The PDK used here is ASAP7 with modified .lib files: the timing, capacitance and power values were changed, while the .lef, .gds and wire RC files are unchanged. All results below are for the modified .lib, and differ from what the original PDK gives.

===== config.mk =====
export PLATFORM = asap7
export DESIGN_NAME = multicycle_controller_flat
export DESIGN_NICKNAME = d
export VERILOG_FILES = /design/src/rtl/multicycle_controller_if.sv /design/src/rtl/multicycle_controller.sv /design/src/flat_wrapper.sv
export SDC_FILE = /design/constraint.sdc
export NUM_CORES = 1
export LEC_CHECK = 0
export BC_NLDM_LIB_FILES = /design/modified/asap7sc7p5t_AO_RVT_FF_nldm_211120.lib /design/modified/asap7sc7p5t_INVBUF_RVT_FF_nldm_220122.lib /design/modified/asap7sc7p5t_OA_RVT_FF_nldm_211120.lib /design/modified/asap7sc7p5t_SIMPLE_RVT_FF_nldm_211120.lib /design/modified/asap7sc7p5t_SEQ_RVT_FF_nldm_220123.lib
export BUFFER_PORTS_ARGS = -buffer_cell BUFx2_ASAP7_75t_R
export CAP_MARGIN = 40
export CORE_ASPECT_RATIO = 1.75
export CORE_MARGIN = 1.2
export CORE_UTILIZATION = 45
export CORNER = BC
export DETAILED_ROUTE_END_ITERATION = 16
export GPL_TIMING_DRIVEN = 0
export PLACE_DENSITY = 0.74
export SLEW_MARGIN = 0
export SYNTH_ARGS = -nofsm -noshare
export SYNTH_HDL_FRONTEND = slang
export SYNTH_SLANG_ARGS = --single-unit

===== constraint.sdc =====
# times in ps, capacitances in fF
create_clock -name clk -period 530 [get_ports clk]
set_input_delay 106 -clock clk [delete_from_list [all_inputs] [get_ports clk]]
set_output_delay 106 -clock clk [all_outputs]
set_load 1 [all_outputs]

===== src/rtl/multicycle_controller_if.sv =====
// Shared instruction/data memory handshake between the multicycle controller and memory.
interface multicycle_controller_if;
  logic mem_req;
  logic mem_ready;
  logic AdrSrc;
  logic MemWrite;

  modport master (output mem_req, output AdrSrc, output MemWrite, input mem_ready);
  modport slave  (input mem_req, input AdrSrc, input MemWrite, output mem_ready);
endinterface


===== src/rtl/multicycle_controller.sv =====
// RV32I multicycle control FSM with memory wait-state watchdog and illegal-op trapping.
// Optional retired-instruction counter enabled by defining MC_INSTRET_EN.
module multicycle_controller #(
  parameter int unsigned MAX_WAIT  = 16,
  parameter int unsigned WAIT_W    = 8
`ifdef MC_INSTRET_EN
  ,
  parameter int unsigned INSTRET_W = 32
`endif
) (
  input  logic                    clk,
  input  logic                    reset_n,
  multicycle_controller_if.master mem,
  input  logic [6:0]              op,
  input  logic [2:0]              funct3,
  input  logic                    Zero,
  input  logic                    Lt,
  input  logic                    Ltu,
  output logic                    IRWrite,
  output logic                    PCWrite,
  output logic                    RegWrite,
  output logic [1:0]              ALUSrcA,
  output logic [1:0]              ALUSrcB,
  output logic [1:0]              ALUOp,
  output logic [1:0]              ResultSrc,
  output logic [2:0]              ImmSrc,
  output logic [3:0]              state_o,
  output logic                    fault
`ifdef MC_INSTRET_EN
  ,
  output logic [INSTRET_W-1:0]    instret
`endif
);

  localparam logic [6:0] OpLw    = 7'b0000011;
  localparam logic [6:0] OpSw    = 7'b0100011;
  localparam logic [6:0] OpR     = 7'b0110011;
  localparam logic [6:0] OpI     = 7'b0010011;
  localparam logic [6:0] OpBr    = 7'b1100011;
  localparam logic [6:0] OpJal   = 7'b1101111;
  localparam logic [6:0] OpJalr  = 7'b1100111;
  localparam logic [6:0] OpLui   = 7'b0110111;
  localparam logic [6:0] OpAuipc = 7'b0010111;

  typedef enum logic [3:0] {
    StFetch    = 4'd0,
    StDecode   = 4'd1,
    StMemAdr   = 4'd2,
    StMemRead  = 4'd3,
    StMemWb    = 4'd4,
    StMemWrite = 4'd5,
    StExecR    = 4'd6,
    StExecI    = 4'd7,
    StAluWb    = 4'd8,
    StBranch   = 4'd9,
    StJal      = 4'd10,
    StJalrAdr  = 4'd11,
    StUpper    = 4'd12,
    StTrap     = 4'd15
  } state_e;

  state_e              state_q, state_d;
  logic [WAIT_W-1:0]   wait_q, wait_d;
  logic                fault_q;
  logic                mem_state, wd_expire, taken, bad_branch;
  logic                mem_req_c, mem_write_c, ir_write_c, pc_write_c, reg_write_c;

  assign wd_expire = (MAX_WAIT > 0) && (wait_q == WAIT_W'(MAX_WAIT - 1));

  always_comb begin
    taken      = 1'b0;
    bad_branch = 1'b0;
    case (funct3)
      3'b000:  taken = Zero;
      3'b001:  taken = !Zero;
      3'b100:  taken = Lt;
      3'b101:  taken = !Lt;
      3'b110:  taken = Ltu;
      3'b111:  taken = !Ltu;
      default: bad_branch = 1'b1;
    endcase
  end

  always_comb begin
    case (op)
      OpSw:          ImmSrc = 3'b001;
      OpBr:          ImmSrc = 3'b010;
      OpJal:         ImmSrc = 3'b011;
      OpLui, OpAuipc: ImmSrc = 3'b100;
      default:       ImmSrc = 3'b000;
    endcase
  end

  always_comb begin
    state_d     = state_q;
    mem_state   = 1'b0;
    mem_req_c   = 1'b0;
    mem.AdrSrc  = 1'b0;
    mem_write_c = 1'b0;
    ir_write_c  = 1'b0;
    pc_write_c  = 1'b0;
    reg_write_c = 1'b0;
    ALUSrcA     = 2'b00;
    ALUSrcB     = 2'b00;
    ALUOp       = 2'b00;
    ResultSrc   = 2'b00;
    case (state_q)
      StFetch: begin
        mem_state = 1'b1;
        mem_req_c = 1'b1;
        if (mem.mem_ready) begin
          ir_write_c = 1'b1;
          pc_write_c = 1'b1;
          ALUSrcB    = 2'b10;
          ResultSrc  = 2'b10;
          state_d    = StDecode;
        end
      end
      StDecode: begin
        ALUSrcA = 2'b01;
        ALUSrcB = 2'b01;
        case (op)
          OpLw, OpSw:     state_d = StMemAdr;
          OpR:            state_d = StExecR;
          OpI:            state_d = StExecI;
          OpBr:           state_d = StBranch;
          OpJal:          state_d = StJal;
          OpJalr:         state_d = StJalrAdr;
          OpLui, OpAuipc: state_d = StUpper;
          default:        state_d = StTrap;
        endcase
      end
      StMemAdr: begin
        ALUSrcA = 2'b10;
        ALUSrcB = 2'b01;
        state_d = (op == OpSw) ? StMemWrite : StMemRead;
      end
      StMemRead: begin
        mem_state  = 1'b1;
        mem_req_c  = 1'b1;
        mem.AdrSrc = 1'b1;
        if (mem.mem_ready) state_d = StMemWb;
      end
      StMemWb: begin
        ResultSrc   = 2'b01;
        reg_write_c = 1'b1;
        state_d     = StFetch;
      end
      StMemWrite: begin
        mem_state   = 1'b1;
        mem_req_c   = 1'b1;
        mem.AdrSrc  = 1'b1;
        mem_write_c = 1'b1;
        if (mem.mem_ready) state_d = StFetch;
      end
      StExecR, StExecI: begin
        ALUSrcA = 2'b10;
        ALUSrcB = (state_q == StExecI) ? 2'b01 : 2'b00;
        ALUOp   = 2'b10;
        state_d = StAluWb;
      end
      StAluWb: begin
        reg_write_c = 1'b1;
        state_d     = StFetch;
      end
      StBranch: begin
        ALUSrcA    = 2'b10;
        ALUOp      = 2'b01;
        pc_write_c = taken;
        state_d    = bad_branch ? StTrap : StFetch;
      end
      StJalrAdr: begin
        ALUSrcA = 2'b10;
        ALUSrcB = 2'b01;
        state_d = StJal;
      end
      StJal: begin
        ALUSrcA    = 2'b01;
        ALUSrcB    = 2'b10;
        pc_write_c = 1'b1;
        state_d    = StAluWb;
      end
      StUpper: begin
        reg_write_c = 1'b1;
        ResultSrc   = (op == OpLui) ? 2'b11 : 2'b00;
        state_d     = StFetch;
      end
      default: state_d = StTrap;
    endcase
    // A completing access always wins over the watchdog.
    if (mem_state && !mem.mem_ready && wd_expire) state_d = StTrap;
  end

  // Entry into a memory state always follows a cleared count, so clearing off-wait suffices.
  assign wait_d = (mem_state && !mem.mem_ready) ? wait_q + 1'b1 : '0;

  always_ff @(posedge clk or negedge reset_n) begin
    if (!reset_n) begin
      state_q <= StFetch;
      wait_q  <= '0;
      fault_q <= 1'b0;
    end else begin
      state_q <= state_d;
      wait_q  <= wait_d;
      fault_q <= fault_q | (state_d == StTrap);
    end
  end

`ifdef MC_INSTRET_EN
  logic [INSTRET_W-1:0] instret_q;
  logic                 retire;

  assign retire = (state_d == StFetch) &&
                  (state_q inside {StMemWb, StMemWrite, StAluWb, StBranch, StUpper});

  always_ff @(posedge clk or negedge reset_n) begin
    if (!reset_n) instret_q <= '0;
    else if (retire) instret_q <= instret_q + 1'b1;
  end

  assign instret = instret_q;
`endif

  assign mem.mem_req  = mem_req_c & reset_n;
  assign mem.MemWrite = mem_write_c & reset_n;
  assign IRWrite      = ir_write_c & reset_n;
  assign PCWrite      = pc_write_c & reset_n;
  assign RegWrite     = reg_write_c & reset_n;
  assign state_o      = state_q;
  assign fault        = fault_q;

endmodule

===== src/flat_wrapper.sv =====
// flat-port wrapper written by rule: the top's interface ports become plain ports
module multicycle_controller_flat 
#(
  parameter int unsigned MAX_WAIT  = 16,
  parameter int unsigned WAIT_W    = 8

)
  (clk, reset_n, op, funct3, Zero, Lt, Ltu, IRWrite, PCWrite, RegWrite, ALUSrcA, ALUSrcB, ALUOp, ResultSrc, ImmSrc, state_o, fault, mem_mem_req, mem_AdrSrc, mem_MemWrite, mem_mem_ready);
  multicycle_controller_if mem_i ();
  input  logic clk;
  input  logic reset_n;
  input  logic [6:0] op;
  input  logic [2:0] funct3;
  input  logic Zero;
  input  logic Lt;
  input  logic Ltu;
  output logic IRWrite;
  output logic PCWrite;
  output logic RegWrite;
  output logic [1:0] ALUSrcA;
  output logic [1:0] ALUSrcB;
  output logic [1:0] ALUOp;
  output logic [1:0] ResultSrc;
  output logic [2:0] ImmSrc;
  output logic [3:0] state_o;
  output logic fault;
  output wire logic [$bits(mem_i.mem_req)-1:0] mem_mem_req;
  output wire logic [$bits(mem_i.AdrSrc)-1:0] mem_AdrSrc;
  output wire logic [$bits(mem_i.MemWrite)-1:0] mem_MemWrite;
  input wire logic [$bits(mem_i.mem_ready)-1:0] mem_mem_ready;
  assign mem_mem_req = mem_i.mem_req;
  assign mem_AdrSrc = mem_i.AdrSrc;
  assign mem_MemWrite = mem_i.MemWrite;
  assign mem_i.mem_ready = mem_mem_ready;
  multicycle_controller #(.MAX_WAIT(MAX_WAIT), .WAIT_W(WAIT_W)) u_core (.clk(clk), .reset_n(reset_n), .mem(mem_i), .op(op), .funct3(funct3), .Zero(Zero), .Lt(Lt), .Ltu(Ltu), .IRWrite(IRWrite), .PCWrite(PCWrite), .RegWrite(RegWrite), .ALUSrcA(ALUSrcA), .ALUSrcB(ALUSrcB), .ALUOp(ALUOp), .ResultSrc(ResultSrc), .ImmSrc(ImmSrc), .state_o(state_o), .fault(fault));
endmodule

===== asap7_excerpts/config.mk =====
# Excerpt of asap7/config.mk
# A value set with ?= is a default, which the design's own settings replace.
export DONT_USE_CELLS          = *x1p*_ASAP7* *xp*_ASAP7*
export DONT_USE_CELLS          += SDF* ICG*
export PLACE_DENSITY ?= 0.60
export MIN_ROUTING_LAYER       ?= M2
export MIN_CLK_ROUTING_LAYER   ?= M4
export MAX_ROUTING_LAYER       ?= M7

===== asap7_excerpts/tech.lef =====
# Excerpt of asap7/lef/asap7_tech_1x_201209.lef
LAYER M2
  TYPE ROUTING ;
  DIRECTION HORIZONTAL ;
  WIDTH 0.018 ;
  PITCH 0.045 0.036 ;
END M2
LAYER M3
  TYPE ROUTING ;
  DIRECTION VERTICAL ;
  PITCH 0.036 ;
  WIDTH 0.018 ;
END M3
LAYER M4
  TYPE ROUTING ;
  DIRECTION HORIZONTAL ;
  PITCH 0.048 ;
  WIDTH 0.024 ;
END M4
LAYER M5
  TYPE ROUTING ;
  DIRECTION VERTICAL ;
  PITCH 0.048 ;
  WIDTH 0.024 ;
END M5
LAYER M6
  TYPE ROUTING ;
  DIRECTION HORIZONTAL ;
  PITCH 0.064 ;
  WIDTH 0.032 ;
END M6
LAYER M7
  TYPE ROUTING ;
  DIRECTION VERTICAL ;
  PITCH 0.064 ;
  WIDTH 0.032 ;
  TYPE ROUTING ;
  DIRECTION VERTICAL ;
END M7
# Excerpt of asap7/lef/asap7sc7p5t_28_R_1x_220121a.lef
SITE asap7sc7p5t
  CLASS CORE ;
  SIZE 0.054 BY 0.270 ;
END asap7sc7p5t

===== asap7_excerpts/setRC.tcl =====
# Excerpt of asap7/setRC.tcl
# Resistance in kohm and capacitance in fF, per um of wire. Final timing uses extracted values instead.
set_layer_rc -layer M2 -resistance 4.62311E-02 -capacitance 1.84542E-01
set_layer_rc -layer M3 -resistance 3.63251E-02 -capacitance 1.53955E-01
set_layer_rc -layer M4 -resistance 2.03083E-02 -capacitance 1.89434E-01
set_layer_rc -layer M5 -resistance 1.93005E-02 -capacitance 1.71593E-01
set_layer_rc -layer M6 -resistance 1.18619E-02 -capacitance 1.76146E-01
set_layer_rc -layer M7 -resistance 1.25311E-02 -capacitance 1.47030E-01
set_wire_rc -signal -resistance 3.23151E-02 -capacitance 1.73323E-01
set_wire_rc -clock -resistance 5.13971E-02 -capacitance 1.44549E-01

===== asap7_excerpts/modified/cells.lib =====
/* modified .lib (not the original values) */
/* Excerpt of the modified library that the flow read. It holds, for a selection of cell families,
   the type with the most total area after synthesis of run 1. Some cells of the worst setup path
   after layout of run 1 are included. Some of that path's arcs have their delay table, with only
   the index points near the path's slews and loads. The other tables are samples, cut to their
   first index points. All files have the units and conditions of the first. Other cells, attributes
   and tables are omitted. */
/* /design/modified/asap7sc7p5t_AO_RVT_FF_nldm_211120.lib (modified) */
library (asap7sc7p5t_AO_RVT_FF_nldm_211120) {
  delay_model : table_lookup;
  capacitive_load_unit (1,ff);
  leakage_power_unit : "1pW";
  time_unit : "1ps";
  voltage_unit : "1V";
  nom_voltage : 0.77;
  lu_table_template (delay_template_7x7_x1) {
    variable_1 : input_net_transition;
    variable_2 : total_output_net_capacitance;
  }
  power_lut_template (power_template_7x7_x1) {
    variable_1 : input_transition_time;
    variable_2 : total_output_net_capacitance;
  }
  cell (AO21x1_ASAP7_75t_R) {
    area : 0.08748;
    leakage_power () {
      value : 28.7053;
    }
    pin (Y) {
      direction : output;
      function : "(A1 * A2) + (B)";
      max_capacitance : 46.08;
      timing () {
        related_pin : "A2";
        timing_sense : positive_unate;
        timing_type : combinational;
        cell_rise (delay_template_7x7_x1) {
          index_1 ("10, 20");
          index_2 ("0.72, 1.44");
          values ( \
            "15.288, 17.8047", \
            "17.6971, 20.2754" \
          );
        }
      }
      internal_power () {
        related_pin : "B";
        when : "(!A1 * !A2)";
        rise_power (power_template_7x7_x1) {
          index_1 ("5, 10");
          index_2 ("0.72, 1.44");
          values ( \
            "0.117089, 0.122598", \
            "0.111467, 0.116" \
          );
        }
      }
    }
    pin (A1) {
      direction : input;
      capacitance : 0.719209;
    }
    pin (A2) {
      direction : input;
      capacitance : 0.735641;
    }
    pin (B) {
      direction : input;
      capacitance : 0.735977;
    }
  }
}
/* /design/modified/asap7sc7p5t_INVBUF_RVT_FF_nldm_220122.lib (modified) */
library (asap7sc7p5t_INVBUF_RVT_FF_nldm_211120) {
  lu_table_template (delay_template_7x7_x1) {
    variable_1 : input_net_transition;
    variable_2 : total_output_net_capacitance;
  }
  cell (BUFx2_ASAP7_75t_R) {
    area : 0.0729;
    leakage_power () {
      value : 53.9267;
    }
    pin (Y) {
      direction : output;
      function : "A";
      max_capacitance : 92.16;
      timing () {
        related_pin : "A";
        timing_sense : positive_unate;
        timing_type : combinational;
        cell_rise (delay_template_7x7_x1) {
          index_1 ("5, 10, 20");
          index_2 ("1.44, 2.88, 5.76");
          values ( \
            "11.8064, 13.9341, 17.7071", \
            "13.225, 15.3473, 19.1227", \
            "15.7391, 17.8482, 21.6139" \
          );
        }
      }
    }
    pin (A) {
      direction : input;
      capacitance : 0.750155;
    }
  }
  cell (INVx1_ASAP7_75t_R) {
    area : 0.04374;
    leakage_power () {
      value : 11.4157;
    }
    pin (Y) {
      direction : output;
      function : "!A";
      max_capacitance : 46.08;
      timing () {
        related_pin : "A";
        timing_sense : negative_unate;
        timing_type : combinational;
        cell_rise (delay_template_7x7_x1) {
          index_1 ("5, 10, 20");
          index_2 ("0.72, 1.44, 2.88");
          values ( \
            "7.92801, 10.9425, 16.8454", \
            "10.1841, 13.5095, 19.3858", \
            "13.377, 17.7941, 24.7544" \
          );
        }
      }
    }
    pin (A) {
      direction : input;
      capacitance : 0.615344;
    }
  }
}
/* /design/modified/asap7sc7p5t_OA_RVT_FF_nldm_211120.lib (modified) */
library (asap7sc7p5t_OA_RVT_FF_nldm_211120) {
  lu_table_template (delay_template_7x7_x1) {
    variable_1 : input_net_transition;
    variable_2 : total_output_net_capacitance;
  }
  cell (OA211x2_ASAP7_75t_R) {
    area : 0.11664;
    leakage_power () {
      value : 42.8493;
    }
    pin (Y) {
      direction : output;
      function : "(A1 * B * C) + (A2 * B * C)";
      max_capacitance : 92.16;
      timing () {
        related_pin : "A1";
        timing_sense : positive_unate;
        timing_type : combinational;
        cell_rise (delay_template_7x7_x1) {
          index_1 ("5, 10, 20");
          index_2 ("1.44, 2.88");
          values ( \
            "17.8103, 20.464", \
            "19.1164, 21.6821", \
            "21.6311, 24.2591" \
          );
        }
      }
    }
    pin (A1) {
      direction : input;
      capacitance : 0.503284;
    }
    pin (A2) {
      direction : input;
      capacitance : 0.53049;
    }
    pin (B) {
      direction : input;
      capacitance : 0.406426;
    }
    pin (C) {
      direction : input;
      capacitance : 0.415953;
    }
  }
}
/* /design/modified/asap7sc7p5t_SIMPLE_RVT_FF_nldm_211120.lib (modified) */
library (asap7sc7p5t_SIMPLE_RVT_FF_nldm_250407) {
  lu_table_template (delay_template_7x7) {
    variable_1 : input_net_transition;
    variable_2 : total_output_net_capacitance;
  }
  power_lut_template (power_template_7x7) {
    variable_1 : input_transition_time;
    variable_2 : total_output_net_capacitance;
  }
  cell (AND2x2_ASAP7_75t_R) {
    area : 0.08748;
    pin (Y) {
      direction : output;
      function : "(A * B)";
      max_capacitance : 92.16;
      timing () {
        related_pin : "A";
        timing_sense : positive_unate;
        timing_type : combinational;
        cell_rise (delay_template_7x7) {
          index_1 ("5, 10");
          index_2 ("1.44, 2.88, 5.76");
          values ( \
            "20.6703, 24.2097, 30.3151", \
            "22.05, 25.586, 31.6834" \
          );
        }
      }
    }
    pin (A) {
      direction : input;
      capacitance : 0.503319;
    }
    pin (B) {
      direction : input;
      capacitance : 0.51354;
    }
  }
  cell (AND3x1_ASAP7_75t_R) {
    area : 0.08748;
    cell_leakage_power : 32.2411;
    leakage_power () {
      value : 32.2411;
    }
    pin (Y) {
      direction : output;
      function : "(A * B * C)";
      max_capacitance : 46.08;
      internal_power () {
        related_pin : "C";
        rise_power (power_template_7x7) {
          index_1 ("5, 10");
          index_2 ("0.72, 1.44, 2.88");
          values ( \
            "0.546809, 0.561658, 0.579577", \
            "0.530685, 0.545374, 0.563349" \
          );
        }
      }
    }
    pin (A) {
      direction : input;
      capacitance : 0.581457;
    }
    pin (B) {
      direction : input;
      capacitance : 0.545078;
    }
    pin (C) {
      direction : input;
      capacitance : 0.574421;
    }
  }
  cell (AND4x1_ASAP7_75t_R) {
    area : 0.10206;
    pin (Y) {
      direction : output;
      function : "(A * B * C * D)";
      max_capacitance : 46.08;
      timing () {
        related_pin : "C";
        timing_sense : positive_unate;
        timing_type : combinational;
        cell_rise (delay_template_7x7) {
          index_1 ("20, 40, 80");
          index_2 ("0.72, 1.44, 2.88");
          values ( \
            "33.0171, 37.0791, 43.8892", \
            "36.1171, 40.3094, 47.2718", \
            "41.0454, 45.3299, 52.3983" \
          );
        }
      }
      timing () {
        related_pin : "D";
        timing_sense : positive_unate;
        timing_type : combinational;
        cell_rise (delay_template_7x7) {
          index_1 ("5, 10");
          index_2 ("0.72, 1.44");
          values ( \
            "30.3724, 34.4432", \
            "31.214, 35.281" \
          );
        }
      }
    }
    pin (A) {
      direction : input;
      capacitance : 0.585255;
    }
    pin (B) {
      direction : input;
      capacitance : 0.546335;
    }
    pin (C) {
      direction : input;
      capacitance : 0.544779;
    }
    pin (D) {
      direction : input;
      capacitance : 0.56075;
    }
  }
  cell (NAND2x1_ASAP7_75t_R) {
    area : 0.08748;
    cell_leakage_power : 32.13;
    leakage_power () {
      value : 32.13;
    }
    pin (Y) {
      direction : output;
      function : "(!A) + (!B)";
      max_capacitance : 46.08;
      timing () {
        related_pin : "A";
        timing_sense : negative_unate;
        timing_type : combinational;
        cell_rise (delay_template_7x7) {
          index_1 ("5, 10, 20");
          index_2 ("0.72, 1.44, 2.88");
          values ( \
            "10.6243, 13.3674, 18.6995", \
            "12.8698, 15.6292, 20.9977", \
            "16.8432, 20.1265, 25.7067" \
          );
        }
      }
    }
    pin (A) {
      direction : input;
      capacitance : 1.11135;
    }
    pin (B) {
      direction : input;
      capacitance : 1.11297;
    }
  }
  cell (NOR2x1_ASAP7_75t_R) {
    area : 0.08748;
    cell_leakage_power : 22.9365;
    leakage_power () {
      value : 22.9365;
    }
    pin (Y) {
      direction : output;
      function : "(!A * !B)";
      max_capacitance : 46.08;
      timing () {
        related_pin : "A";
        timing_sense : negative_unate;
        timing_type : combinational;
        cell_rise (delay_template_7x7) {
          index_1 ("5, 10, 20");
          index_2 ("0.72, 1.44");
          values ( \
            "9.40427, 12.0226", \
            "11.0935, 13.7954", \
            "13.2697, 16.4911" \
          );
        }
      }
    }
    pin (A) {
      direction : input;
      capacitance : 1.1766;
    }
    pin (B) {
      direction : input;
      capacitance : 1.19253;
    }
  }
  cell (OR2x2_ASAP7_75t_R) {
    area : 0.08748;
    cell_leakage_power : 71.5553;
    leakage_power () {
      value : 71.5553;
    }
    pin (Y) {
      direction : output;
      function : "(A) + (B)";
      max_capacitance : 92.16;
      timing () {
        related_pin : "A";
        timing_sense : positive_unate;
        timing_type : combinational;
        cell_rise (delay_template_7x7) {
          index_1 ("5, 10, 20");
          index_2 ("1.44, 2.88, 5.76");
          values ( \
            "19.5687, 22.7954, 28.4838", \
            "21.7068, 24.9252, 30.6242", \
            "25.7367, 28.955, 34.6388" \
          );
        }
      }
    }
    pin (A) {
      direction : input;
      capacitance : 0.757837;
    }
    pin (B) {
      direction : input;
      capacitance : 0.755095;
    }
  }
  cell (TIEHIx1_ASAP7_75t_R) {
    area : 0.04374;
    cell_leakage_power : 0.311345;
    leakage_power () {
      value : 0.311345;
    }
    pin (H) {
      direction : output;
      function : "1";
    }
  }
  cell (XOR2x2_ASAP7_75t_R) {
    area : 0.16038;
    cell_leakage_power : 66.2424;
    leakage_power () {
      value : 66.2424;
    }
    pin (Y) {
      direction : output;
      function : "(A * !B) + (!A * B)";
      max_capacitance : 92.16;
      timing () {
        related_pin : "A";
        timing_sense : non_unate;
        timing_type : combinational;
        cell_rise (delay_template_7x7) {
          index_1 ("5, 10, 20");
          index_2 ("1.44, 2.88, 5.76");
          values ( \
            "23.0015, 25.5757, 29.9579", \
            "24.4626, 27.0409, 31.4222", \
            "27.0036, 29.5841, 33.9682" \
          );
        }
      }
    }
    pin (A) {
      direction : input;
      capacitance : 1.12528;
    }
    pin (B) {
      direction : input;
      capacitance : 1.22237;
    }
  }
}
/* /design/modified/asap7sc7p5t_SEQ_RVT_FF_nldm_220123.lib (modified) */
library (asap7sc7p5t_SEQ_RVT_FF_nldm_220123) {
  lu_table_template (delay_template_7x7) {
    variable_1 : input_net_transition;
    variable_2 : total_output_net_capacitance;
  }
  power_lut_template (passive_power_template_7x1) {
    variable_1 : input_transition_time;
  }
  cell (DFFASRHQNx1_ASAP7_75t_R) {
    area : 0.37908;
    leakage_power () {
      value : 64.8281;
    }
    pin (QN) {
      direction : output;
      function : "IQN";
      max_capacitance : 46.08;
      timing () {
        related_pin : "CLK";
        timing_sense : non_unate;
        timing_type : rising_edge;
        cell_rise (delay_template_7x7) {
          index_1 ("5, 10, 20");
          index_2 ("0.72, 1.44");
          values ( \
            "34.7273, 38.0473", \
            "36.1515, 39.4809", \
            "38.6968, 42.0266" \
          );
        }
      }
    }
    pin (CLK) {
      direction : input;
      capacitance : 0.669192;
      internal_power () {
        when : "(!D * !RESETN * !SETN * !QN)";
        rise_power (passive_power_template_7x1) {
          index_1 ("5, 10, 20");
          values ( \
            "0.444885, 0.438448, 0.432213" \
          );
        }
      }
    }
    pin (D) {
      direction : input;
      capacitance : 0.829161;
    }
    pin (RESETN) {
      direction : input;
      capacitance : 1.06787;
    }
    pin (SETN) {
      direction : input;
      capacitance : 1.54873;
    }
    ff (IQN,IQNN) {
      clear : "!SETN";
      clocked_on : "CLK";
      next_state : "!D";
      preset : "!RESETN";
    }
  }
}

# results with the modified .lib
Yosys cells after proc, flatten, opt, wreduce, memory -nomap -nowiden. Index checks and enable logic that the tools add are counted.

Register bits: 13. Bits of input ports: 16. Output and inout port bits: 22.

$add $sub $neg: 1. Equal/unequal tests: 28. Muxes and demuxes: 25. Bitwise gates (word level): 6. Reductions and logical operators: 19.

Operators with widths (count): $pmux W4 S9 (1); $pmux W4 S7 (1); $eq A4 B4 Y1 const B (6); $eq A7 B6 Y1 const B (3); $eq A7 B7 Y1 const B (3); $mux W4 (5); $eq A4 B3 Y1 const B (4); $eq A7 B5 Y1 const B (2); $eq A3 B3 Y1 const B (4); $pmux W3 S4 (1); $reduce_or A3 Y1 (4); $reduce_or A2 Y1 (5); $add A8 B1 Y8 const B (1); $eq A4 B2 Y1 const B (2); $eq A8 B4 Y1 const B (1); $mux W8 (1); $pmux W2 S2 (2); $pmux W2 S4 (1); $eq A7 B2 Y1 const B (1); $mux W1 (7); $pmux W1 S6 (1); $pmux W2 S3 (1); $reduce_or A6 Y1 (1); $and A1 B1 Y1 (5); other kinds (11) (16).

Logic depth before layout (Yosys ltp). Gate-level depths: netlist of run 1.

Depth after elaboration: 8. Gate-level depth with buffers: 7. Gate-level depth less buffers: 6.

Least setup slack after synthesis of run 1. Ideal clock, no wire load.

Path kind: input to output. Start point: in op[1]. End point: out ResultSrc[0]. Data arrival time: 230.8 ps. Path slack: 193.2 ps. Cell stages on the path: 5. Cells stage by stage: AND2x2 > AND4x1 > BUFx2 > AO21x1 > AND4x1.

Longest elaborated chain between the ends: 3.

RTL lines: from (decl) (RTL line flat_wrapper.sv:12) `input logic [6:0] op;`; $eq A7 B6 Y1 (RTL line multicycle_controller.sv:185) `ResultSrc = (op == OpLui) ? 2'b11 : 2'b00;`; $mux W2 (RTL line multicycle_controller.sv:185); $pmux W2 S3 (RTL line multicycle_controller.sv:107) `case (state_q)`; to (decl) (RTL line flat_wrapper.sv:23) `output logic [1:0] ResultSrc;`.

No other way between the ends.

Worst setup path in the final report of run 1. Same ends and word-level chain as after synthesis.

The excerpt's cells in the synthesized netlist of run 1.
Cells by type: DFFASRHQNx1 (count 13, area of all instances 4.928 sq um); AND3x1 (count 19, area of all instances 1.662 sq um); AO21x1 (count 13, area of all instances 1.137 sq um); AND2x2 (count 9, area of all instances 0.787 sq um); NAND2x1 (count 9, area of all instances 0.787 sq um); AND4x1 (count 7, area of all instances 0.714 sq um); BUFx2 (count 9, area of all instances 0.656 sq um); XOR2x2 (count 4, area of all instances 0.642 sq um); INVx1 (count 12, area of all instances 0.525 sq um); OR2x2 (count 5, area of all instances 0.437 sq um); NOR2x1 (count 4, area of all instances 0.350 sq um); OA211x2 (count 3, area of all instances 0.350 sq um); TIEHIx1 (count 1, area of all instances 0.044 sq um); other types (19) (count 33, area of all instances 3.922 sq um); total (count 141, area of all instances 16.942 sq um).

Cell delays on the worst setup path of the routed design of run 1. Extracted parasitics: loads include the wires, and delays are computed at the effective capacitance, not at the whole load.

Path kind: input to output. Arrival at the input port: 106.0 ps.

Arcs: BUFx2 (arc A -> Y, edges rise -> rise, input wire delay 0.1 ps, input slew 0.2 ps, fanout 1, load 0.53 fF, cell delay 9.1 ps, output arrival 115.2 ps); AND2x2 (arc A -> Y, edges rise -> rise, input wire delay 0.0 ps, input slew 4.6 ps, fanout 7, load 5.47 fF, cell delay 29.2 ps, output arrival 144.4 ps); AND4x1 (arc C -> Y, edges rise -> rise, input wire delay 0.8 ps, input slew 29.4 ps, fanout 1, load 0.99 fF, cell delay 36.0 ps, output arrival 181.2 ps); BUFx2 (arc A -> Y, edges rise -> rise, input wire delay 0.1 ps, input slew 17.1 ps, fanout 4, load 2.97 fF, cell delay 17.2 ps, output arrival 198.5 ps); AO21x1 (arc A2 -> Y, edges rise -> rise, input wire delay 0.1 ps, input slew 11.3 ps, fanout 1, load 0.64 fF, cell delay 15.3 ps, output arrival 213.9 ps); AND4x1 (arc D -> Y, edges rise -> rise, input wire delay 0.0 ps, input slew 8.1 ps, fanout 1, load 0.89 fF, cell delay 31.8 ps, output arrival 245.7 ps); BUFx2 (arc A -> Y, edges rise -> rise, input wire delay 0.1 ps, input slew 16.2 ps, fanout 1, load 1.20 fF, cell delay 14.4 ps, output arrival 260.2 ps).

Data arrival time: 260.3 ps. Data required time: 424.0 ps. Path slack: 163.7 ps.

# results with the modified .lib
==> summary.txt, run 1 <==
Pwr
  • Lkg Pwr: 6.778 nW
  • Maximum VDD drop: 1.263 mV
  • Pwr/cell area: 2973 mW/mm²

Clock network
  • CTS tree: done
  • Cts repair resizes: 0
  • # hold bufs at CTS: 0
  • Worst skew pair latency: 30 ps
  • CTS root buf: BUFx2
  • # clock sinks: 13
  • H-tree levels: 1
  • Total CTS buffers: 3
  • Clk slew on worst S/H paths: 19 ps
  • Setup bufs post-CTS: 0
  • Clock Tree Buf Depth: 2

Floorplanning
  • Die Span X: 7.038 µm
  • Die ar.: 74.02 µm²
  • Core area: 35.94 µm²
  • Std cell rows: 29
  • Die H: 10.52 µm
  • Top Ports: 38
  • Starting Density: 47.14%

Placement
  • Gpl congestion: 0.4672
  • HPWL Detailed: 312.1 µm
  • I/O Buffers: 37

Yosys
  • Async S/R FF share, synth: 100.0%
  • Mapped Area: 16.94 µm²
  • Area leader, netlist: DFFASRHQNx1
  • Cell with the most instances after synthesis: AND3x1
  • Share of the synthesized area in the top cell type: 29.09%
  • Synth cell count leaders: AND3x1 (19), AO21x1 (13), DFFASRHQNx1 (13)
  • Post-Synthesis Cells: 141
  • Top post-synthesis cells by area: DFFASRHQNx1 (29%), AND3x1 (9.8%), AO21x1 (6.7%), AND2x2 (4.6%), NAND2x1 (4.6%)
  • Yosys warnings: 1
  • Seq cells post-synth: 13
  • Yosys cell types: 32
  • Syn avg cell area: 0.1202 µm²
  • Sequential share of the synthesized area: 29.09%
  • Synth Flop Type: DFFASRHQNx1

Timing
  • Setup skew after layout: 2.508 ps
  • Number of setup violations in the final report: 0
  • Min Tclk post-route: 366.3 ps
  • Max Clk Rate: 2.730 GHz
  • Worst slew margin: 80.84%
  • Final Hold Fails: 0
  • Final slew viol count: 0
  • Fin Setup TNS: 0 ps
  • Fin crit share: 69.12%
  • RSZ-0062 raised after global routing: false
  • Least-Margin Pin Slew: 61.31 ps
  • WHS: 52.02 ps

Hold path
  • Min-Delay Path Class: reg -> reg

Routing
  • Drt total wl: 379 µm
  • Antenna viol nets, final: 0
  • DR iter-0 viols: 26
  • Post-DR vias/cell: 5.726
  • Remaining DRCs: 0
  • Pre-antenna DRT Iters: 3
  • Via count: 1443
  • WL/cell: 1.504 µm

Cells and area
  • Share of cells above drive strength 1: 44.33%
  • Post-layout nets: 211
  • # diodes: 0
  • Area Overhead vs Synth: 30.55%

Worst setup path
  • Slowest stage delay, CP: 36 ps
  • Crit-path max FO: 7
  • CP endpoint kind: output port
  • WS Path Type: in -> out
  • Critical path required time: 424 ps
  • Crit path max-delay cell type: AND4x1
  • Worst-path cell chain: BUFx2, AND2x2, AND4x1, BUFx2, AO21x1, AND4x1, BUFx2
  • Startpoint Class: input port
  • Arrival @ worst endpoint: 260 ps
  • Critical path's most frequent cell: BUFx2

GRT
  • Largest net degree at the start of global routing: 19
  • GRT Total Usage: 6.264%
  • Vias in the first global route: 1463
  • Congestion Overflow GR: 0
  • First-pass GRT wire length: 622 µm

Outcome
  • Status: completed

Job
  • Max-Cap Viols: 0
## routing by layer
layer | part of all wire (%) | vias to the layer above | GRT usage (%) | wire length (µm)
M7 | 0 | - | 0 | 0
M6 | 0 | 0 | 0 | 0
M5 | 4.2 | 0 | 2.337 | 16
M4 | 6.9 | 20 | 1.408 | 26
M3 | 58 | 76 | 15.57 | 219
M2 | 31 | 762 | 10.46 | 117
M1 | - | 585 | - | -
## kinds of logic after synthesis
kind of cell,synth area share (%)
XOR/XNOR,6.627
buffers and inverters,8.003
other,0.2582
AND/OR/NAND/NOR,37.44
AO/OA/AOI/OAI,18.59
flip-flops,29.09
## metrics by stage
stage               setup WS [ps]  util [%]  total power (W)  area (µm²)  instances
floorplan                   193.2         -       0.00004019       17.47        153
global placement            165.4     60.81       0.00004501       21.86        248
detailed placement          163.5     60.81       0.00004518       21.86        248
CTS                         163.5     61.54       0.00006590       22.12        252
global route                159.0     61.54       0.00006757       22.12        252
finish                      163.7     61.54       0.00006575       22.12        252
## flip-flops by register name, summed over array words and instances, names as in the netlist
| signal | count |
|---|---|
| u_core.state_o | 4 |
| u_core.fault | 1 |
| u_core.wait_q | 8 |
## cells in the final DEF, fill, tap and decap left out, drive strengths merged
master,count
DFFASRHQN,13
AOI22,1
AO22,1
INV,16
AO21,14
AOI211,1
NAND2,9
TIEHI,13
AOI21,1
AO221,1
OR4,1
AND2,10
AND5,4
NOR2,4
BUF,49
AO32,1
AND3,19
OAI22,2
OAI21,2
OR3,7
OA211,3
OA21,2
AND4,7
XOR2,4
XNOR2,3
OR2,6
## critical path: cells and delay by family
family          cells  cell delay [ps]
compound gates      1               15
buf+inv             3               41
simple gates        3               97
## where the power goes
part           internal (W)   total, W  switching (W)
Sequential        0.0000322  0.0000322              0
Combinational    0.00000525  0.0000121     0.00000680
Clock            0.00000690  0.0000215      0.0000146
Total             0.0000444  0.0000657      0.0000214
## final cells by class
class / count / area [µm²]
inverters: 15 / 0.6998
plain buffers: 9 / 0.6561
well taps: 58 / 1.691
clock inverters: 1 / 0.04374
flip-flops and latches: 13 / 4.928
repair buffers: 37 / 2.697
multi-input cells: 103 / 10.61
clock buffers: 3 / 0.2187
tie cells: 13 / 0.5686
fillers: 235 / 13.82
## final timing paths
check	start	to	slack [ps]	cells after the start
setup / recovery	op[1]	ResultSrc[0]	164	7
hold / removal	u_core.wait_q[2]	u_core.wait_q[2]	52	2
setup reg to reg	u_core.wait_q[0]	u_core.wait_q[7]	273	6
hold reg to reg	u_core.wait_q[2]	u_core.wait_q[2]	52	2
max in group asynchronous	reset_n	u_core.wait_q[6]	434	1
min in group asynchronous	reset_n	u_core.wait_q[1]	82	1
Power figures use the tool's default switching activity.
==> run 2: changes to the inputs <==
Settings changed: PLACE_DENSITY 0.74 to 0.77.
Clock period 530 ps to 313 ps, I/O delays scaled along.
# results with the modified .lib
==> run 2 against run 1 <==
Net effect: cell count unchanged; wire length decreased by 1.6%; power increased by 69%; clock skew decreased by 0.31 ps; die area unchanged; global-route usage increased by 0.080 points; clock power increased by 67%; setup slack got worse by 150 ps; core utilization unchanged.
==> summary.txt, run 2 (synthesized netlist as in run 1, its figures left out) <==
Pwr
  • Pwr/cell area: 5016 mW/mm²
  • Lkg Pwr: 6.778 nW
  • Sw power: 0.00003577 W
  • Clock share of power: 32.4%
  • Combinational cell fraction of total power: 18.4%
  • Sw Share: 32.24%
  • Maximum VDD drop: 1.662 mV
  • Final Total Pwr: 0.0001109 W
  • Sequential Power Share: 49.2%
  • Int Power: 0.00007517 W

GRT
  • Vias in the first global route: 1498
  • First-pass GRT wire length: 632 µm
  • Congestion Overflow GR: 0
  • Largest net degree at the start of global routing: 19
  • GRT Total Usage: 6.344%

Routing
  • Via count: 1480
  • Remaining DRCs: 0
  • WL/cell: 1.480 µm
  • Post-DR vias/cell: 5.873
  • Pre-antenna DRT Iters: 2
  • DR iter-0 viols: 36
  • Antenna viol nets, final: 0
  • Drt total wl: 373 µm

Cells and area
  • Largest Register: u_core.wait_q
  • Post-layout nets: 211
  • Max reg flops: 8
  • # diodes: 0
  • Most common cell after layout, fill and taps aside: BUFx2
  • Filler cells: 225
  • Area Overhead vs Synth: 30.55%
  • Commonest non-fill, non-tap cells in the layout: BUFx2 (49), AND3x1 (19)
  • Post-Layout Cell Count: 252
  • Share of cells above drive strength 1: 44.33%
  • Design Area, Final: 22.12 µm²

Worst setup path
  • WS Path Type: reg -> out
  • Kind of cell adding the most delay to the critical path: simple AND/OR/NAND/NOR gates
  • Crit path max-delay cell type: DFFASRHQNx1
  • Critical path required time: 250 ps
  • Startpoint Class: register
  • Slowest stage delay, CP: 56 ps
  • Arrival @ worst endpoint: 237 ps
  • Bufs and invs on worst path: 2
  • Reg2Reg Setup Slack: 56 ps
  • CP endpoint kind: output port
  • Worst-path cell chain: INVx2, AND3x1, AND2x2, AO21x1, AND2x2, BUFx2
  • Crit-path max FO: 8
  • Critical path's most frequent cell: AND2x2

Clock network
  • Setup bufs post-CTS: 0
  • CTS tree: done
  • # hold bufs at CTS: 0
  • Total CTS buffers: 3
  • Clk slew on worst S/H paths: 18 ps
  • H-tree levels: 1
  • # clock sinks: 13
  • Cts repair resizes: 0
  • Clock Tree Buf Depth: 2
  • Worst skew pair latency: 30 ps
  • CTS root buf: BUFx2

Floorplanning
  • Die H: 10.52 µm
  • Die ar.: 74.02 µm²
  • Std cell rows: 29
  • Top Ports: 38
  • Starting Density: 47.14%
  • Die Span X: 7.038 µm
  • Core area: 35.94 µm²

Timing
  • Setup skew after layout: 2.197 ps
  • RSZ-0062 raised after global routing: false
  • Fin Setup TNS: 0 ps
  • Max Clk Rate: 3.336 GHz
  • Worst setup margin: 13.26 ps
  • Worst slew margin: 79.44%
  • Min Tclk post-route: 299.7 ps
  • Final Hold Fails: 0
  • Number of setup violations in the final report: 0
  • Final slew viol count: 0
  • Fin crit share: 95.76%
  • Least-Margin Pin Slew: 65.78 ps

Placement
  • I/O Buffers: 37
  • Gpl congestion: 0.4754
  • Setup WS pre-CTS: 33.97 ps
  • Post-DP Area: 21.86 µm²
  • HPWL Detailed: 308.7 µm
  • Placed instance count: 248

Outcome
  • Status: completed

Job
  • Max-Cap Viols: 0

Hold path
  • Min-Delay Path Class: in -> async
[run 2: cell counts in the layout (fill, tap and decap cells not counted)]
Identical to the previous run, type by type.
[run 2: final timing paths]
kind                                        start  cells past startpoint                 to
min in group clk                 u_core.wait_q[2]                      2   u_core.wait_q[2]
worst min-delay path                      reset_n                      1  u_core.state_o[2]
worst max-delay path            u_core.state_o[0]                      6            PCWrite
worst min register to register   u_core.wait_q[2]                      2   u_core.wait_q[2]
max in group asynchronous                 reset_n                      1   u_core.wait_q[1]
worst max register to register   u_core.wait_q[0]                      6   u_core.wait_q[7]
[run 2: per-layer routing]
layer	GRT usage, %	wire length, µm
M2	11.04	118
M3	14.94	206
M4	1.464	29
M5	2.949	19
M6	0	0
M7	0	0
[run 2: layout make-up]
class | count | area, µm² | share of cell area [%]
Multi-Input combinational cell | 103 | 10.61 | 47.99
Sequential cell | 13 | 4.928 | 22.28
Clock buffer | 3 | 0.2187 | 0.9888
Timing Repair Buffer | 37 | 2.697 | 12.20
Clock inverter | 1 | 0.04374 | 0.1978
Tie cell | 13 | 0.5686 | 2.571
Buffer | 9 | 0.6561 | 2.966
Tap cell | 58 | 1.691 | 7.647
Inverter | 15 | 0.6998 | 3.164
[run 2: power groups by stage]
stage                     combinational [W]  clock (W)  sequential (W)
after floorplan                   0.0000118          0       0.0000563
after global placement            0.0000199          0       0.0000563
after detailed placement          0.0000203          0       0.0000563
after CTS                         0.0000203  0.0000364       0.0000546
after global routing              0.0000215  0.0000385       0.0000545
final                             0.0000204  0.0000360       0.0000546
[run 2: through the flow]
step / utilization [%] / hold slack (ps)
after floorplan: - / 46.71
after global placement: 60.81 / 51.02
after detailed placement: 60.81 / 53.59
after CTS: 61.54 / 39.13
after global routing: 61.54 / 39.61
final: 61.54 / 38.57
==> run 3: changes to the inputs <==
Settings changed: BUFFER_PORTS_ARGS -buffer_cell BUFx2_ASAP7_75t_R to -buffer_cell BUFx3_ASAP7_75t_R.
# results with the modified .lib
==> run 3 against run 2 <==
Net effect: die area stayed put; clock-buffer cell count stayed put; setup slack worse by 1.1 ps; first-iteration DRC count stayed put; combinational power is 7% higher; power is 1.7% higher; wire length is 3.5% higher; final area is 2.4% higher; register-to-register slack hardly changed; critical endpoint unchanged; largest cell class unchanged.
==> summary.txt, run 3 (synthesized netlist as in run 1, its figures left out) <==
Clock network
  • CTS tree: done
  • Clock Tree Buf Depth: 2
  • Setup bufs post-CTS: 0
  • CTS root buf: BUFx2
  • H-tree levels: 1
  • # hold bufs at CTS: 0
  • Cts repair resizes: 0
  • Total CTS buffers: 3
  • Clk slew on worst S/H paths: 18 ps
  • # clock sinks: 13
  • Worst skew pair latency: 30 ps

Job
  • Max-Cap Viols: 0

Routing
  • Antenna viol nets, final: 0
  • Pre-antenna DRT Iters: 3
  • DR iter-0 viols: 36
  • WL/cell: 1.532 µm
  • Uppermost routed layer: M5
  • Routed wire length on M4: 27 µm
  • Remaining DRCs: 0
  • Via count: 1442
  • Drt total wl: 386 µm
  • Post-DR vias/cell: 5.722
  • DRT M2 WL: 116 µm
  • Routed length on M3: 226 µm

Worst setup path
  • Worst-path cell chain: INVx2, AND3x1, AND2x2, AO21x1, AND2x2, BUFx3
  • Kind of cell adding the most delay to the critical path: simple AND/OR/NAND/NOR gates
  • Slowest stage delay, CP: 56 ps
  • Crit path max-delay cell type: DFFASRHQNx1
  • CP endpoint kind: output port
  • Bufs and invs on worst path: 2
  • Startpoint Class: register
  • WS Path Type: reg -> out
  • Critical path required time: 250 ps
  • Critical path's most frequent cell: AND2x2
  • Crit-path max FO: 8
  • Arrival @ worst endpoint: 238 ps

GRT
  • Vias in the first global route: 1501
  • First-pass GRT wire length: 657 µm
  • Largest net degree at the start of global routing: 19
  • Congestion Overflow GR: 0
  • GRT Total Usage: 6.604%

Floorplanning
  • Core area: 35.94 µm²
  • Top Ports: 38
  • Std cell rows: 29
  • Die ar.: 74.02 µm²
  • Starting Density: 47.14%
  • Die H: 10.52 µm
  • Die Span X: 7.038 µm

Pwr
  • Pwr/cell area: 4981 mW/mm²
  • Maximum VDD drop: 2.466 mV
  • Lkg Pwr: 7.506 nW
  • Final Total Pwr: 0.0001129 W

Timing
  • Worst slew margin: 82.96%
  • Setup skew after layout: 2.303 ps
  • RSZ-0062 raised after global routing: false
  • Max Clk Rate: 3.324 GHz
  • Number of setup violations in the final report: 0
  • Fin Setup TNS: 0 ps
  • Final slew viol count: 0
  • Final Hold Fails: 0
  • Min Tclk post-route: 300.9 ps
  • Fin crit share: 96.12%
  • Least-Margin Pin Slew: 54.54 ps

Cells and area
  • Max reg flops: 8
  • Commonest non-fill, non-tap cells in the layout: BUFx3 (37), AND3x1 (19)
  • Largest Register: u_core.wait_q
  • Area Overhead vs Synth: 33.73%
  • Share of cells above drive strength 1: 44.33%
  • Most common cell after layout, fill and taps aside: BUFx3
  • # diodes: 0
  • Post-layout nets: 211

Outcome
  • Status: completed

Placement
  • I/O Buffers: 37
  • HPWL Detailed: 317.6 µm
  • Gpl congestion: 0.4746

Hold path
  • Min-Delay Path Class: in -> async
## run 3: cell count changes in the layout (fill, tap and decap cells not counted)
cell / before / now
BUFx3: 0 / 37
BUFx2: 49 / 12
## run 3: power breakdown
part,switching [W],internal (W),total [W]
Clock,0.0000247,0.0000117,0.0000364
Combinational,0.0000117,0.0000102,0.0000219
Sequential,0,0.0000546,0.0000546
## run 3: worst paths after layout
path	end	slack [ps]	from	cells after the start
max reg2reg	u_core.wait_q[7]	55	u_core.wait_q[0]	6
min in group clk	u_core.wait_q[2]	54	u_core.wait_q[2]	2
min	u_core.wait_q[0]	35	reset_n	1
min reg2reg	u_core.wait_q[2]	54	u_core.wait_q[2]	2
max	PCWrite	12	u_core.state_o[0]	6
max in group asynchronous	u_core.state_o[2]	267	reset_n	1
## run 3: layout make-up
class | count | area (µm²)
Sequential cell | 13 | 4.928
Multi-Input combinational cell | 103 | 10.61
Clock buffer | 3 | 0.2187
Inverter | 15 | 0.6998
Timing Repair Buffer | 37 | 3.237
Buffer | 9 | 0.6561
Tap cell | 58 | 1.691
Tie cell | 13 | 0.5686
Clock inverter | 1 | 0.04374
Fill cell | 235 | 13.28
## run 3: stage by stage
step	instance area [µm²]	util, %	cells	hold WS [ps]	worst slack (ps)
detailed placement	22.39	62.31	248	53.44	34.95
global route	22.66	63.04	252	33.76	1.232
floorplan	17.47	-	153	46.71	62.97
CTS	22.66	63.04	252	34.28	12.10
finish	22.66	63.04	252	35.17	12.14
global placement	22.39	62.31	248	51.06	35.84
## run 3: routing by layer
layer,track usage [%],vias up
M1,-,585
M2,11.54,774
M3,15.65,63
M4,1.914,20
M5,2.504,0
M6,0,0
M7,0,-
